## src/rtl/uart_tx_if.sv

```systemverilog
// Write-side handshake between the sample/command logic and the UART transmitter FIFO.
interface uart_tx_if;
  logic       i_TX_en;
  logic [7:0] i_TX_word;
  logic       o_TX_ready;

  modport master (output i_TX_en, output i_TX_word, input o_TX_ready);
  modport slave  (input i_TX_en, input i_TX_word, output o_TX_ready);
endinterface

```

## src/rtl/uart_tx.sv

```systemverilog
// Byte UART transmitter: 8N1/8N2, LSB first, idle high, fed by a small word FIFO.
//
// state | meaning
// IDLE  | line high, waiting for a tick with a queued word
// START | driving the start bit (low)
// DATA  | driving data bits 0..7, LSB first
// STOP  | driving STOP_BITS stop periods; may chain straight into the next START
module uart_tx #(
  parameter int FIFO_DEPTH = 4,
  parameter int STOP_BITS  = 1
) (
  input  logic     clk,
  input  logic     rst,
  input  logic     i_BAUD_EN,
  uart_tx_if.slave tx,
  output logic     o_TX_B,
  output logic     o_busy,
  output logic     o_TX_done
);

  localparam int PW = (FIFO_DEPTH > 1) ? $clog2(FIFO_DEPTH) : 1;
  localparam int CW = $clog2(FIFO_DEPTH + 1);
  localparam logic [CW-1:0] DEPTH_C   = CW'(FIFO_DEPTH);
  localparam logic          LAST_STOP = 1'(STOP_BITS - 1);

  typedef enum logic [1:0] {IDLE, START, DATA, STOP} state_t;

  state_t        state;
  logic [7:0]    mem [FIFO_DEPTH];
  logic [PW-1:0] wr_ptr, rd_ptr;
  logic [CW-1:0] count, count_nxt;
  logic [7:0]    shift;
  logic [2:0]    bit_idx;
  logic          stop_cnt;
  logic          wr, load, pop;

  assign wr = tx.i_TX_en && tx.o_TX_ready;

  // Pop decision uses the count from the start of the cycle, so a word written
  // in this same cycle can never be the one popped.
  always_comb begin
    load = 1'b0;
    if (i_BAUD_EN) begin
      case (state)
        IDLE:    load = 1'b1;
        STOP:    load = (stop_cnt == LAST_STOP);
        default: load = 1'b0;
      endcase
    end
    pop = load && (count != '0);
    count_nxt = count;
    if (wr && !pop)
      count_nxt = count + CW'(1);
    else if (!wr && pop)
      count_nxt = count - CW'(1);
  end

  always_ff @(posedge clk) begin
    if (wr)
      mem[wr_ptr] <= tx.i_TX_word;
  end

  always_ff @(posedge clk or posedge rst) begin
    if (rst) begin
      wr_ptr        <= '0;
      rd_ptr        <= '0;
      count         <= '0;
      tx.o_TX_ready <= 1'b1;
    end else begin
      if (wr)
        wr_ptr <= wr_ptr + PW'(1);
      if (pop)
        rd_ptr <= rd_ptr + PW'(1);
      count         <= count_nxt;
      tx.o_TX_ready <= (count_nxt < DEPTH_C);
    end
  end

  always_ff @(posedge clk or posedge rst) begin
    if (rst) begin
      state     <= IDLE;
      shift     <= '0;
      bit_idx   <= '0;
      stop_cnt  <= 1'b0;
      o_TX_B    <= 1'b1;
      o_busy    <= 1'b0;
      o_TX_done <= 1'b0;
    end else begin
      o_TX_done <= 1'b0;
      if (i_BAUD_EN) begin
        case (state)
          IDLE: begin
            if (pop) begin
              shift  <= mem[rd_ptr];
              state  <= START;
              o_TX_B <= 1'b0;
              o_busy <= 1'b1;
            end
          end
          START: begin
            state   <= DATA;
            bit_idx <= '0;
            o_TX_B  <= shift[0];
          end
          DATA: begin
            if (bit_idx == 3'd7) begin
              state    <= STOP;
              stop_cnt <= 1'b0;
              o_TX_B   <= 1'b1;
            end else begin
              shift   <= {1'b0, shift[7:1]};
              bit_idx <= bit_idx + 3'd1;
              o_TX_B  <= shift[1];
            end
          end
          STOP: begin
            if (load) begin
              o_TX_done <= 1'b1;
              // Chaining straight to START keeps o_busy high with no idle gap.
              if (pop) begin
                shift  <= mem[rd_ptr];
                state  <= START;
                o_TX_B <= 1'b0;
              end else begin
                state  <= IDLE;
                o_busy <= 1'b0;
              end
            end else begin
              stop_cnt <= stop_cnt + 1'b1;
            end
          end
          default: begin
            state  <= IDLE;
            o_TX_B <= 1'b1;
            o_busy <= 1'b0;
          end
        endcase
      end
    end
  end

endmodule

```

## src/flat_wrapper.sv

```systemverilog
// flat-port wrapper written by rule: the top's interface ports become plain ports
module uart_tx_flat 
#(
  parameter int FIFO_DEPTH = 4,
  parameter int STOP_BITS  = 1
)
  (clk, rst, i_BAUD_EN, o_TX_B, o_busy, o_TX_done, tx_i_TX_en, tx_i_TX_word, tx_o_TX_ready);
  uart_tx_if tx_i ();
  input  logic clk;
  input  logic rst;
  input  logic i_BAUD_EN;
  output logic o_TX_B;
  output logic o_busy;
  output logic o_TX_done;
  input wire logic [$bits(tx_i.i_TX_en)-1:0] tx_i_TX_en;
  input wire logic [$bits(tx_i.i_TX_word)-1:0] tx_i_TX_word;
  output wire logic [$bits(tx_i.o_TX_ready)-1:0] tx_o_TX_ready;
  assign tx_i.i_TX_en = tx_i_TX_en;
  assign tx_i.i_TX_word = tx_i_TX_word;
  assign tx_o_TX_ready = tx_i.o_TX_ready;
  uart_tx #(.FIFO_DEPTH(FIFO_DEPTH), .STOP_BITS(STOP_BITS)) u_core (.clk(clk), .rst(rst), .i_BAUD_EN(i_BAUD_EN), .tx(tx_i), .o_TX_B(o_TX_B), .o_busy(o_busy), .o_TX_done(o_TX_done));
endmodule
```

## config.mk

```make
export PLATFORM = ihp-sg13g2
export DESIGN_NAME = uart_tx_flat
export DESIGN_NICKNAME = d
export VERILOG_FILES = /design/src/rtl/uart_tx_if.sv /design/src/rtl/uart_tx.sv /design/src/flat_wrapper.sv
export SDC_FILE = /design/constraint.sdc
export NUM_CORES = 1
export LEC_CHECK = 0
export ABC_AREA = 0
export BUFFER_PORTS_ARGS = -buffer_cell sg13g2_buf_1
export CAP_MARGIN = 20
export CORE_MARGIN = 20
export CORE_UTILIZATION = 45
export DETAILED_ROUTE_END_ITERATION = 6
export GPL_ROUTABILITY_DRIVEN = 1
export PLACE_DENSITY = 0.66
export SETUP_SLACK_MARGIN = 0.02
export SKIP_CTS_REPAIR_TIMING = 1
export SYNTH_ARGS = -nofsm -noshare
export SYNTH_HDL_FRONTEND = slang
export SYNTH_SLANG_ARGS = --single-unit
```

## constraint.sdc

```tcl
create_clock -name clk -period 1.5 [get_ports clk]
set_clock_uncertainty 0.1 [all_clocks]
set_input_delay 0.375 -clock clk [delete_from_list [all_inputs] [get_ports clk]]
set_output_delay 0.375 -clock clk [all_outputs]
set_load 0.005 [all_outputs]
```

Word level (Yosys, flattened, before mapping)
Memory sizes are Yosys's and may differ from the RTL's.
Index checks and enable logic that the tools add are counted.
W data, S select, Z words.
{"block": "totals", "regBits": 25, "ram_bits": 32, "input_bits": 12, "out_inout_bits": 4, "word_cells": 79, "n_memories": 1}
{"block": "classes", "n_addsub": 6, "n_lt_le_gt_ge": 1, "eq_ne": 10, "muxes": 31, "bitwise": 1, "n_reduce_logical": 18}
{"name": "u_core.mem", "words": 4, "width": 8, "read_ports": 1, "rd_ports_with_merged_regs": 0, "wr": 1, "line": "uart_tx.sv:29", "source": "logic [7:0] mem [FIFO_DEPTH];"}
{"operator": "$mux W8", "n": 3}
{"operator": "$pmux W8 S3", "n": 1}
{"operator": "$mux W1", "n": 15}
{"operator": "$reduce_and A4 Y1", "n": 3}
{"operator": "$mux W3", "n": 3}
{"operator": "$pmux W2 S4", "n": 1}
{"operator": "$add A3 B1 Y3 const B", "n": 2}
{"operator": "$mux W2", "n": 3}
{"operator": "$ne A2 B1 Y1 const B", "n": 3}
{"operator": "$ne A2 B2 Y1 const B", "n": 3}
{"operator": "$pmux W1 S2", "n": 3}
{"operator": "$pmux W3 S2", "n": 1}
{"operator": "$reduce_bool A2 Y1", "n": 3}
{"operator": "$reduce_bool A3 Y1", "n": 2}
{"operator": "$reduce_and A5 Y1", "n": 1}
{"operator": "$add A2 B1 Y2 const B", "n": 2}
{"operator": "$eq A2 B2 Y1 const B", "n": 2}
{"operator": "$logic_and A1 B1 Y1", "n": 4}
{"operator": "$pmux W1 S4", "n": 1}
{"operator": "$eq A3 B3 Y1 const B", "n": 1}
{"operator": "$lt A3 B3 Y1 const B", "n": 1}
{"operator": "$reduce_and A3 Y1", "n": 1}
{"operator": "$sub A3 B1 Y3 const B", "n": 1}
{"operator": "$eq A2 B1 Y1 const B", "n": 1}
{"operator": "other kinds (5)", "n": 6}

Depth between registers and ports, before layout
Gate-level depths: netlist (run 1).
{"block": "depth", "word_depth": 8, "mapped_depth": 7}

Worst setup path after synthesis (run 1)
No wires, ideal clock.
{"block": "synth_timing", "path_type": "input-to-reg", "from": "input port tx_i_TX_en", "to": "memory u_core.mem[0][0]", "arrival_ps": 1061, "required_time_ps": 1278, "slack_ps": 217, "stages": 5, "path_buffers": 1, "path_cell_list": "nor2b_2 nor2b_1 nor2b_1 buf_4 mux2_1"}
{"block": "synth_between", "elab_chain_len": 3}
{"item": "start, declared", "line": "flat_wrapper.sv:15", "source": "input wire logic [$bits(tx_i.i_TX_en)-1:0] tx_i_TX_en;"}
{"item": "$logic_and A1 B1 Y1", "line": "uart_tx.sv:37", "source": "assign wr = tx.i_TX_en && tx.o_TX_ready;"}
{"item": "$mux W1", "line": "uart_tx.sv:59", "source": "if (wr)"}
{"item": "$mux W1 (not written as such)", "line": "uart_tx.sv:60", "source": "mem[wr_ptr] <= tx.i_TX_word;"}
{"item": "end, declared", "line": "uart_tx.sv:29"}
No other way between the ends.

Worst setup path in the final report (run 1)
{"block": "layout_timing", "from": "register u_core.bit_idx[0]", "to": "register u_core.shift[1]"}
{"block": "layout_between", "elab_chain_len": 3}
{"item": "start, declared", "line": "uart_tx.sv:33", "source": "logic [2:0] bit_idx;"}
{"item": "start signal, assigned", "line": "uart_tx.sv:112", "source": "bit_idx <= bit_idx + 3'd1;"}
{"item": "$eq A3 B3 Y1", "line": "uart_tx.sv:106", "source": "if (bit_idx == 3'd7) begin"}
{"item": "$ne A2 B2 Y1 (no line)"}
{"item": "$reduce_and A4 Y1 (no line)"}
{"item": "end signal, assigned", "line": "uart_tx.sv:94", "source": "shift <= mem[rd_ptr];"}
{"item": "end signal, assigned", "line": "uart_tx.sv:111", "source": "shift <= {1'b0, shift[7:1]};"}
{"item": "end signal, assigned", "line": "uart_tx.sv:121", "source": "shift <= mem[rd_ptr];"}
{"item": "end, declared", "line": "uart_tx.sv:32", "source": "logic [7:0] shift;"}
No other way between the ends.
A chain may end at the register's enable or synchronous reset.

==> metrics.yaml, run 1 <==
status: "finished with violations"
violations: "fanout limit"
fin_total_pwr_w: 0.006319
power_frac_comb_pct: 26.6
worstPathMaxFanout: 8
r2r-start: "u_core.bit_idx[0]$_DFFE_PP0P_"
die_area_mm2: 0.02065
drive_above_1_share_pct: 9.712
htreeDepth: 4
regToRegEndpoint: "u_core.shift[1]$_DFFE_PP0P_"
drtPass1Iterations: 4
switching_share_pct: 21.21
cts-buffers-inserted: 17
grt_max_degree: 17
dp_slack_ns: 0.07841
path_class: "flop to flop"
r2r_slack_ns: 0.27
wl_mm: 6.845
synth_area_mm2: 0.004841
vdd_drop_max_mv: 8.566
ys_seq_elements: 57
wl_metal4_um: 84
slew_headroom_pct: 89.90
p_sw_w: 0.001340
start_kind: "flop"
fin_crit_sh_pct: 81.72
synthCells: 201
hp-class: "input port to flop"
drcViolationCount: 0
p_per_area_mw_per_mm2: 1116
crit_end: "u_core.shift[1]$_DFFE_PP0P_"
crit_slowest_cell: "nor2b_2"
arrival_ns: 1.34
clkTransAtPathRegs_ns: 0.03
stdcell_count: 278
fin_util_pct: 55.85
hold_violations: 0
routed-wl-metal3_mm: 3.020
rsz0062_at_grt: "no"
die_h_um: 143.7
yosysTopAreaCellShare_pct: 57.68
drt.antenna.violating_nets: 0
syn2layout_area_growth_pct: 17.02
finalCriticalPeriod_ns: 1.226
grt_pass1_wl_mm: 11.38
critPathMaxStageDelay_ns: 0.26
critPathMostFrequentCell: "nand3_1"
first_iter_violations: 70
viasPerCell: 5.737
synthFlopType: "dfrbpq_1"
setup_tns_ns: 0
vias: 1595
synthTopCellsByArea: "dfrbpq_1 (58%), mux2_1 (18%), mux4_1 (6.3%)"
hp-start: "tx_i_TX_word[6]"
cp-end-kind: "flop"
critPathLaunch: "u_core.bit_idx[0]$_DFFE_PP0P_"
antenna_found_initial: 0
fmax_mhz: 815.8
path_cells: "nand3_1 > nand3_1 > nor2b_2 > mux2_1"
yosysTopAreaCell: "dfrbpq_1"
synth_cell_types: 30
nWellTaps: 0
clk_path_buf_depth: 2
core_area_mm2: 0.01014
metal2_length_mm: 3.740
gp_congestion: 0.4716
final_net_count: 285
avgSynthCellArea_um2: 24.08
worst_pin_slew_ns: 0.2532
drv_fanout: 1
initial_core_util_pct: 47.73
die_w_um: 143.7
cap_violations: 0
ys_seq_area_share_pct: 57.68
reg2regPathDepth: 4
drv_slew: 0
cts_tree: "built"
place.detailed.hpwl_mm: 4.913
clk_latency_ns: 0.33
place_inst: 254
wl_per_cell_um: 24.62
p_leak_nw: 313.0
setup_slack_ns: 0.2741
grt_use_total_pct: 5.233
yosysMostFrequentCell: "dfrbpq_1"
clkSinkCount: 57
io_buffers: 15
critical_path_required_ns: 1.61
seqPwrFrac_pct: 53.5
io_pins: 16
std_cell_rows: 26
num-fill-cells: 546
clockPowerShare_pct: 19.9
grt_remaining_overflow: 0
antennaDiodeCount: 0
root_buffer: "buf_4"
synth.top_cells.by_count: "dfrbpq_1 (57), mux2_1 (49), nand2_1 (10), a21oi_1 (9), mux4_1 (8)"
p_int_w: 0.004979
setup_violations: 0
grt_pass1_vias: 1808
yosys_warnings: 1
cells in the final DEF, fill, tap and decap left out, drive strengths merged:
master,Yosys,final
a21o,1,1
a21oi,9,9
a221oi,1,1
a22oi,2,2
and2,3,3
and3,1,1
buf,9,48
dfrbpq,57,57
inv,7,14
mux2,49,49
mux4,8,8
nand2,10,10
nand2b,4,4
nand3,2,2
nand3b,2,2
nor2,4,4
nor2b,8,8
nor3,6,6
nor4,3,3
o21ai,4,4
or2,2,2
or3,1,1
tiehi,1,32
xnor2,5,5
xor2,2,2
layer usage:
| metal | vias to the layer above | global-route usage (%) | part of all wire [%] |
|---|---|---|---|
| Metal1 | 889 | - | - |
| Metal2 | 696 | 13.42 | 55 |
| Metal3 | 10 | 8.129 | 44 |
| Metal4 | 0 | 0 | 1.2 |
| Metal5 | - | 0 | 0 |
worst min path at each step:
stage	slack, ns	cells past startpoint	endpoint
final	0.18	2	u_core.mem[2][6]$_DFFE_PP_
after global placement	0.18	2	u_core.o_busy$_DFFE_PP0P_
after global routing	0.17	2	u_core.mem[3][3]$_DFFE_PP_
after CTS	0.17	2	u_core.mem[2][2]$_DFFE_PP_
after floorplan	0.17	1	u_core.o_TX_done$_DFF_PP0_
after detailed placement	0.19	2	u_core.o_busy$_DFFE_PP0P_
critical path, delay by kind of cell (launching register included):
family | cells | cell delay (ns)
flip-flops | 1 | 0.24
multiplexers | 1 | 0.21
AND/OR/NAND/NOR | 3 | 0.56
registers in the layout (all words and copies together), names as in the netlist, 2 cells and up:
signal / flops
u_core.shift: 8
u_core.bit_idx: 3
u_core.count: 3
u_core.wr_ptr: 2
u_core.mem: 32
u_core.state: 2
u_core.rd_ptr: 2
power by group through the flow:
stage	Combinational (W)	Clock (W)	Sequential (W)
6_report	0.00168	0.00126	0.00338
3_5_place_dp	0.00169	0	0.00341
3_3_place_gp	0.00167	0	0.00340
2_1_floorplan	0.00149	0	0.00329
5_1_grt	0.00183	0.00135	0.00345
4_1_cts	0.00170	0.00128	0.00340
layout make-up:
cell class | count | area (um2) | area share [%]
Sequential cell | 57 | 2792 | 49.30
Multi-Input combinational cell | 127 | 1885 | 33.28
Clock buffer | 17 | 391.9 | 6.919
Timing Repair Buffer | 31 | 286.7 | 5.061
Tie cell | 32 | 232.2 | 4.100
Clock inverter | 7 | 38.10 | 0.6726
Inverter | 7 | 38.10 | 0.6726
through the flow:
step                      area (um2)  hold WS [ns]
final                           5665        0.1816
after global routing            5665        0.1707
after CTS                       5665        0.1692
after detailed placement        5235        0.1865
after global placement          5235        0.1809
after floorplan                 5066        0.1706
logic make-up after synthesis:
group / synth area share (%)
multiplexers: 24.66
flip-flops: 57.68
AND/OR/NAND/NOR: 8.733
AO/OA/AOI/OAI: 3.447
buffers and inverters: 3.223
XOR/XNOR: 2.099
other: 0.1499
Power figures use the tool's default switching activity.
==> run 2: changes to the inputs <==
--- a/config.mk
+++ b/config.mk
@@ -12,7 +12,7 @@
 export CORE_UTILIZATION = 45
 export DETAILED_ROUTE_END_ITERATION = 6
 export GPL_ROUTABILITY_DRIVEN = 1
-export PLACE_DENSITY = 0.66
+export PLACE_DENSITY = 0.69
 export SETUP_SLACK_MARGIN = 0.02
 export SKIP_CTS_REPAIR_TIMING = 1
 export SYNTH_ARGS = -nofsm -noshare
==> constraint.sdc (replaced) <==
create_clock -name clk -period 1 [get_ports clk]
set_clock_uncertainty 0.1 [all_clocks]
set_input_delay 0.25 -clock clk [delete_from_list [all_inputs] [get_ports clk]]
set_output_delay 0.25 -clock clk [all_outputs]
set_load 0.005 [all_outputs]
==> metrics.yaml, run 2 (synthesis results as in run 1) <==
grt_use_total_pct: 5.323  # +0.090 points
final_net_count: 314  # +10%
worstPathMaxFanout: 8  # unchanged
die_w_um: 143.7  # unchanged
clk_latency_ns: 0.33  # about the same
gp_congestion: 0.4730  # +0.30%
crit_slowest_cell: "a221oi_1"
die_h_um: 143.7  # unchanged
setup_violations: 28  # +28
syn2layout_area_growth_pct: 25.94
nWellTaps: 0  # unchanged
cts-buffers-inserted: 17  # unchanged
placed_area_mm2: 0.005534  # +5.7%
fmax_mhz: 875.0  # +7.3%
clk_path_buf_depth: 2  # unchanged
drtPass1Iterations: 4  # unchanged
cap_violations: 0  # unchanged
drv_fanout: 1  # unchanged
layout.area.seq_mm2: 0.002798  # +0.19%
critPathMaxStageDelay_ns: 0.22  # -0.04 ns
rsz0062_at_grt: "yes"
violations: "fanout limit, setup timing"
initial_core_util_pct: 47.73  # unchanged
antennaDiodeCount: 0  # unchanged
hp-class: "input port to flop"
drt.antenna.violating_nets: 0  # unchanged
p_per_area_mw_per_mm2: 1634  # +46%
drv_slew: 0  # unchanged
hold_ws_ns: 0.05832  # -0.1233 ns
final_cell_mix: "dfrbpq_1 (54), mux2_1 (49), buf_1 (38)"
fin_crit_sh_pct: 114.3  # +33 points
place.detailed.hpwl_mm: 5.041  # +2.6%
cp-end-kind: "flop"
root_buffer: "buf_4"
arrival_ns: 1.25  # -0.09 ns
grt_pass1_vias: 1861  # +2.9%
vias: 1700  # +6.6%
regMostFlops: "u_core.mem"
htreeDepth: 4  # unchanged
io_buffers: 15  # unchanged
largest_reg_flops: 32  # unchanged
wl_mm: 7.141  # +4.3%
fin_total_pwr_w: 0.009962  # +58%
path_class: "flop to flop"
drcViolationCount: 0  # unchanged
reg.largest.list: "u_core.mem x32, u_core.shift x8"
status: "finished with violations"
stdcell_count: 307  # +10%
clkTransAtPathRegs_ns: 0.03  # about the same
drive_above_1_share_pct: 19.54  # +9.8 points
grt_max_degree: 17  # unchanged
place_inst: 280  # +10%
first_iter_violations: 67  # -4.3%
vdd_drop_max_mv: 24.44  # +190%
p_leak_nw: 298.1  # -4.8%
die_area_mm2: 0.02065  # unchanged
io_pins: 16  # unchanged
grt_pass1_wl_mm: 11.64  # +2.3%
finalCriticalPeriod_ns: 1.143  # -0.08304 ns
worst_pin_slew_ns: 0.2342  # -0.01908 ns
worst-path-buf-inv: 1  # +1
clkSinkCount: 57  # unchanged
wl_per_cell_um: 23.26  # -5.5%
path_delay_family: "simple AND/OR/NAND/NOR gates"
critical_path_required_ns: 1.11  # -0.50 ns
std_cell_rows: 26  # unchanged
final_common_cell: "dfrbpq_1"
start_kind: "flop"
multi_input_area_mm2: 0.001954  # +3.7%
core_area_mm2: 0.01014  # unchanged
num-fill-cells: 505  # -7.5%
antenna_found_initial: 0  # unchanged
hold_violations: 0  # unchanged
grt_remaining_overflow: 0  # unchanged
path_cells: "nand3b_1 > a221oi_1 > buf_8 > nor2b_2 > mux2_1"
viasPerCell: 5.537  # -3.5%
slew_headroom_pct: 90.66  # +0.76 points
fin_area_mm2: 0.006096  # +7.6%
cts_tree: "built"
setup_slack_ns: -0.1428  # -0.4170 ns
run 2: cell types whose count changed in the layout (fill, tap and decap cells not counted), moves of 3 or more:
cell and change:
buf_1 +14, buf_2 +7, buf_8 +8, dfrbpq_1 -3, dfrbpq_2 +3, nand2_1 -3
nand2_2 +3, nor2b_1 -3, nor2b_2 +3, nor3_1 -3, nor3_2 +3
run 2: layout make-up:
| cell class | count | share of cell area (%) |
|---|---|---|
| Inverter | 7 | 0.6845 |
| Sequential cell | 57 | 45.89 |
| Timing Repair Buffer | 60 | 10.51 |
| Clock buffer | 17 | 6.429 |
| Tie cell | 32 | 3.810 |
| Clock inverter | 7 | 0.6250 |
| Multi-Input combinational cell | 127 | 32.05 |
run 2: where the power goes:
part | switching [W] | total, W | internal [W]
clock | 0.000648 | 0.00187 | 0.00122
sequential | 0.000401 | 0.00502 | 0.00462
combinational | 0.00108 | 0.00307 | 0.00199
run 2: routing by layer:
metal   routed length [um]  track usage, %  part of all wire, %  up-vias
Metal2                3890           13.21                   54      713
Metal5                  20               0                 0.28        -
Metal1                   -               -                    -      944
Metal4                 271          0.1832                  3.8        4
Metal3                2958           8.462                   41       39
run 2: worst paths after layout:
path	slack [ns]	depth (start not counted)	to	start
setup / recovery	-0.14	5	u_core.shift[1]$_DFFE_PP0P_	u_core.state[0]$_DFFE_PP0P_
hold / removal	0.06	2	u_core.mem[2][4]$_DFFE_PP_	tx_i_TX_word[4]
setup reg to reg	-0.14	5	u_core.shift[1]$_DFFE_PP0P_	u_core.state[0]$_DFFE_PP0P_
hold reg to reg	0.20	2	u_core.o_busy$_DFFE_PP0P_	u_core.o_busy$_DFFE_PP0P_
max in group asynchronous	0.53	3	u_core.o_busy$_DFFE_PP0P_	rst
min in group asynchronous	0.07	2	u_core.shift[1]$_DFFE_PP0P_	rst
run 2: stage by stage:
stage                     setup WS (ns)  utilization [%]  setup TNS, ns
after floorplan                 -0.1528                -         -4.448
after global placement          -0.1892            54.56         -7.884
after detailed placement        -0.2063            54.56         -8.283
after CTS                       -0.1680            58.80         -2.671
after global routing            -0.2375            60.11         -4.891
final                           -0.1428            60.11         -1.873
==> run 3: changes to the inputs <==
--- a/config.mk
+++ b/config.mk
@@ -12,7 +12,7 @@
 export CORE_UTILIZATION = 45
 export DETAILED_ROUTE_END_ITERATION = 6
 export GPL_ROUTABILITY_DRIVEN = 1
-export PLACE_DENSITY = 0.69
+export PLACE_DENSITY_LB_ADDON = 0.2
 export SETUP_SLACK_MARGIN = 0.02
 export SKIP_CTS_REPAIR_TIMING = 1
 export SYNTH_ARGS = -nofsm -noshare
==> metrics.yaml, run 3 (synthesis results as in run 1) <==
status: "finished with violations"
violations: "fanout limit, setup timing"
rsz0062_at_grt: "yes"
root_buffer: "buf_4"
drtPass1Iterations: 4  # unchanged
nWellTaps: 0  # unchanged
std_cell_rows: 26  # unchanged
vias: 1734  # +2.0%
setup_slack_ns: -0.1433  # -0.0005050 ns
regMostFlops: "u_core.mem"
finalCriticalPeriod_ns: 1.143  # +0.0005050 ns
fmax_mhz: 874.6  # about the same
worstPathMaxFanout: 8  # unchanged
reg.largest.list: "u_core.mem x32, u_core.shift x8"
hold_violations: 0  # unchanged
gp_congestion: 0.4722  # -0.17%
antenna_found_initial: 0  # unchanged
cts-buffers-inserted: 17  # unchanged
clkTransAtPathRegs_ns: 0.03  # about the same
drv_slew: 0  # unchanged
wl_per_cell_um: 22.62  # -2.8%
io_buffers: 15  # unchanged
die_area_mm2: 0.02065  # unchanged
syn2layout_area_growth_pct: 27.85
vdd_drop_max_mv: 16.59  # -32%
drive_above_1_share_pct: 21.52  # +2.0 points
largest_reg_flops: 32  # unchanged
dp_slack_ns: -0.2145  # -0.008209 ns
wl_mm: 7.148  # about the same
clkSinkCount: 57  # unchanged
worst_pin_slew_ns: 0.1904  # -0.04381 ns
setup_violations: 15  # -46%
arrival_ns: 1.26  # about the same
drcViolationCount: 0  # unchanged
grt_use_total_pct: 5.238  # -0.085 points
final_common_cell: "dfrbpq_1"
clk_latency_ns: 0.33  # about the same
start_kind: "flop"
hp-class: "input port to flop"
multi_input_area_mm2: 0.001952  # about the same
io_pins: 16  # unchanged
grt_remaining_overflow: 0  # unchanged
cp-end-kind: "flop"
clk_path_buf_depth: 2  # unchanged
drv_fanout: 1  # unchanged
grt_max_degree: 17  # unchanged
place_inst: 283  # +1.1%
htreeDepth: 4  # unchanged
viasPerCell: 5.487  # -0.91%
p_per_area_mw_per_mm2: 1631  # -0.19%
critical_path_required_ns: 1.11  # about the same
place.detailed.hpwl_mm: 4.986  # -1.1%
die_h_um: 143.7  # unchanged
cap_violations: 0  # unchanged
first_iter_violations: 69  # +3.0%
num-fill-cells: 488  # -3.4%
initial_core_util_pct: 47.73  # unchanged
antennaDiodeCount: 0  # unchanged
cts_tree: "built"
drt.antenna.violating_nets: 0  # unchanged
die_w_um: 143.7  # unchanged
fin_crit_sh_pct: 114.3  # about the same
grt_pass1_vias: 1902  # +2.2%
stdcell_count: 316  # +2.9%
grt_pass1_wl_mm: 11.35  # -2.5%
p_leak_nw: 295.2  # -0.95%
layout.area.seq_mm2: 0.002803  # +0.19%
slew_headroom_pct: 92.41  # +1.7 points
path_class: "flop to flop"
core_area_mm2: 0.01014  # unchanged
final_cell_mix: "dfrbpq_1 (51), mux2_1 (49), buf_1 (42)"
final_net_count: 323  # +2.9%
run 3: routing by layer:
layer   vias to the layer above  track usage (%)  wire (um)
Metal1                      965                -          -
Metal2                      753            12.91       3996
Metal3                       16            8.532       3084
Metal4                        0                0         68
Metal5                        -                0          0
run 3: path summary, 6_finish.rpt:
path	from	end	slack, ns	depth (start not counted)
min in group asynchronous	rst	u_core.shift[1]$_DFFE_PP0P_	0.11	2
min	tx_i_TX_word[0]	u_core.mem[0][0]$_DFFE_PP_	0.05	2
max reg2reg	u_core.stop_cnt$_DFFE_PP0P_	u_core.shift[3]$_DFFE_PP0P_	-0.14	7
min reg2reg	u_core.o_busy$_DFFE_PP0P_	u_core.o_busy$_DFFE_PP0P_	0.22	2
max	u_core.stop_cnt$_DFFE_PP0P_	u_core.shift[3]$_DFFE_PP0P_	-0.14	7
max in group asynchronous	rst	u_core.shift[7]$_DFFE_PP0P_	0.49	3
run 3: metrics by stage:
stage	utilization [%]	hold slack [ns]	total power, W	area (um2)	setup TNS (ns)
2_1_floorplan	-	0.1706	0.007209	5111	-4.448
3_3_place_gp	54.85	0.1829	0.007905	5563	-7.893
3_5_place_dp	54.85	0.1912	0.007963	5563	-8.417
4_1_cts	59.09	0.03367	0.009901	5993	-2.639
5_1_grt	61.02	0.02308	0.01061	6189	-4.328
6_report	61.02	0.04959	0.01009	6189	-1.579
run 3: power breakdown:
group / switching, W / internal, W
clock: 0.000675 / 0.00122
sequential: 0.000388 / 0.00463
combinational: 0.00111 / 0.00207
total: 0.00217 / 0.00792
run 3: layout make-up:
type                            instances  share of cell area [%]
Multi-Input combinational cell        127                   31.55
Timing Repair Buffer                   69                   11.79
Clock buffer                           17                   6.332
Tie cell                               32                   3.753
Clock inverter                          7                  0.6157
Inverter                                7                  0.6743
Sequential cell                        57                   45.29
run 3: critical path: stages (launching register included):
cell,delay (ns)
dfrbpq_2,0.18
nand3b_1,0.12
a221oi_1,0.14
buf_2,0.14
buf_1,0.09
nor2b_2,0.04
buf_8,0.09
mux2_1,0.13
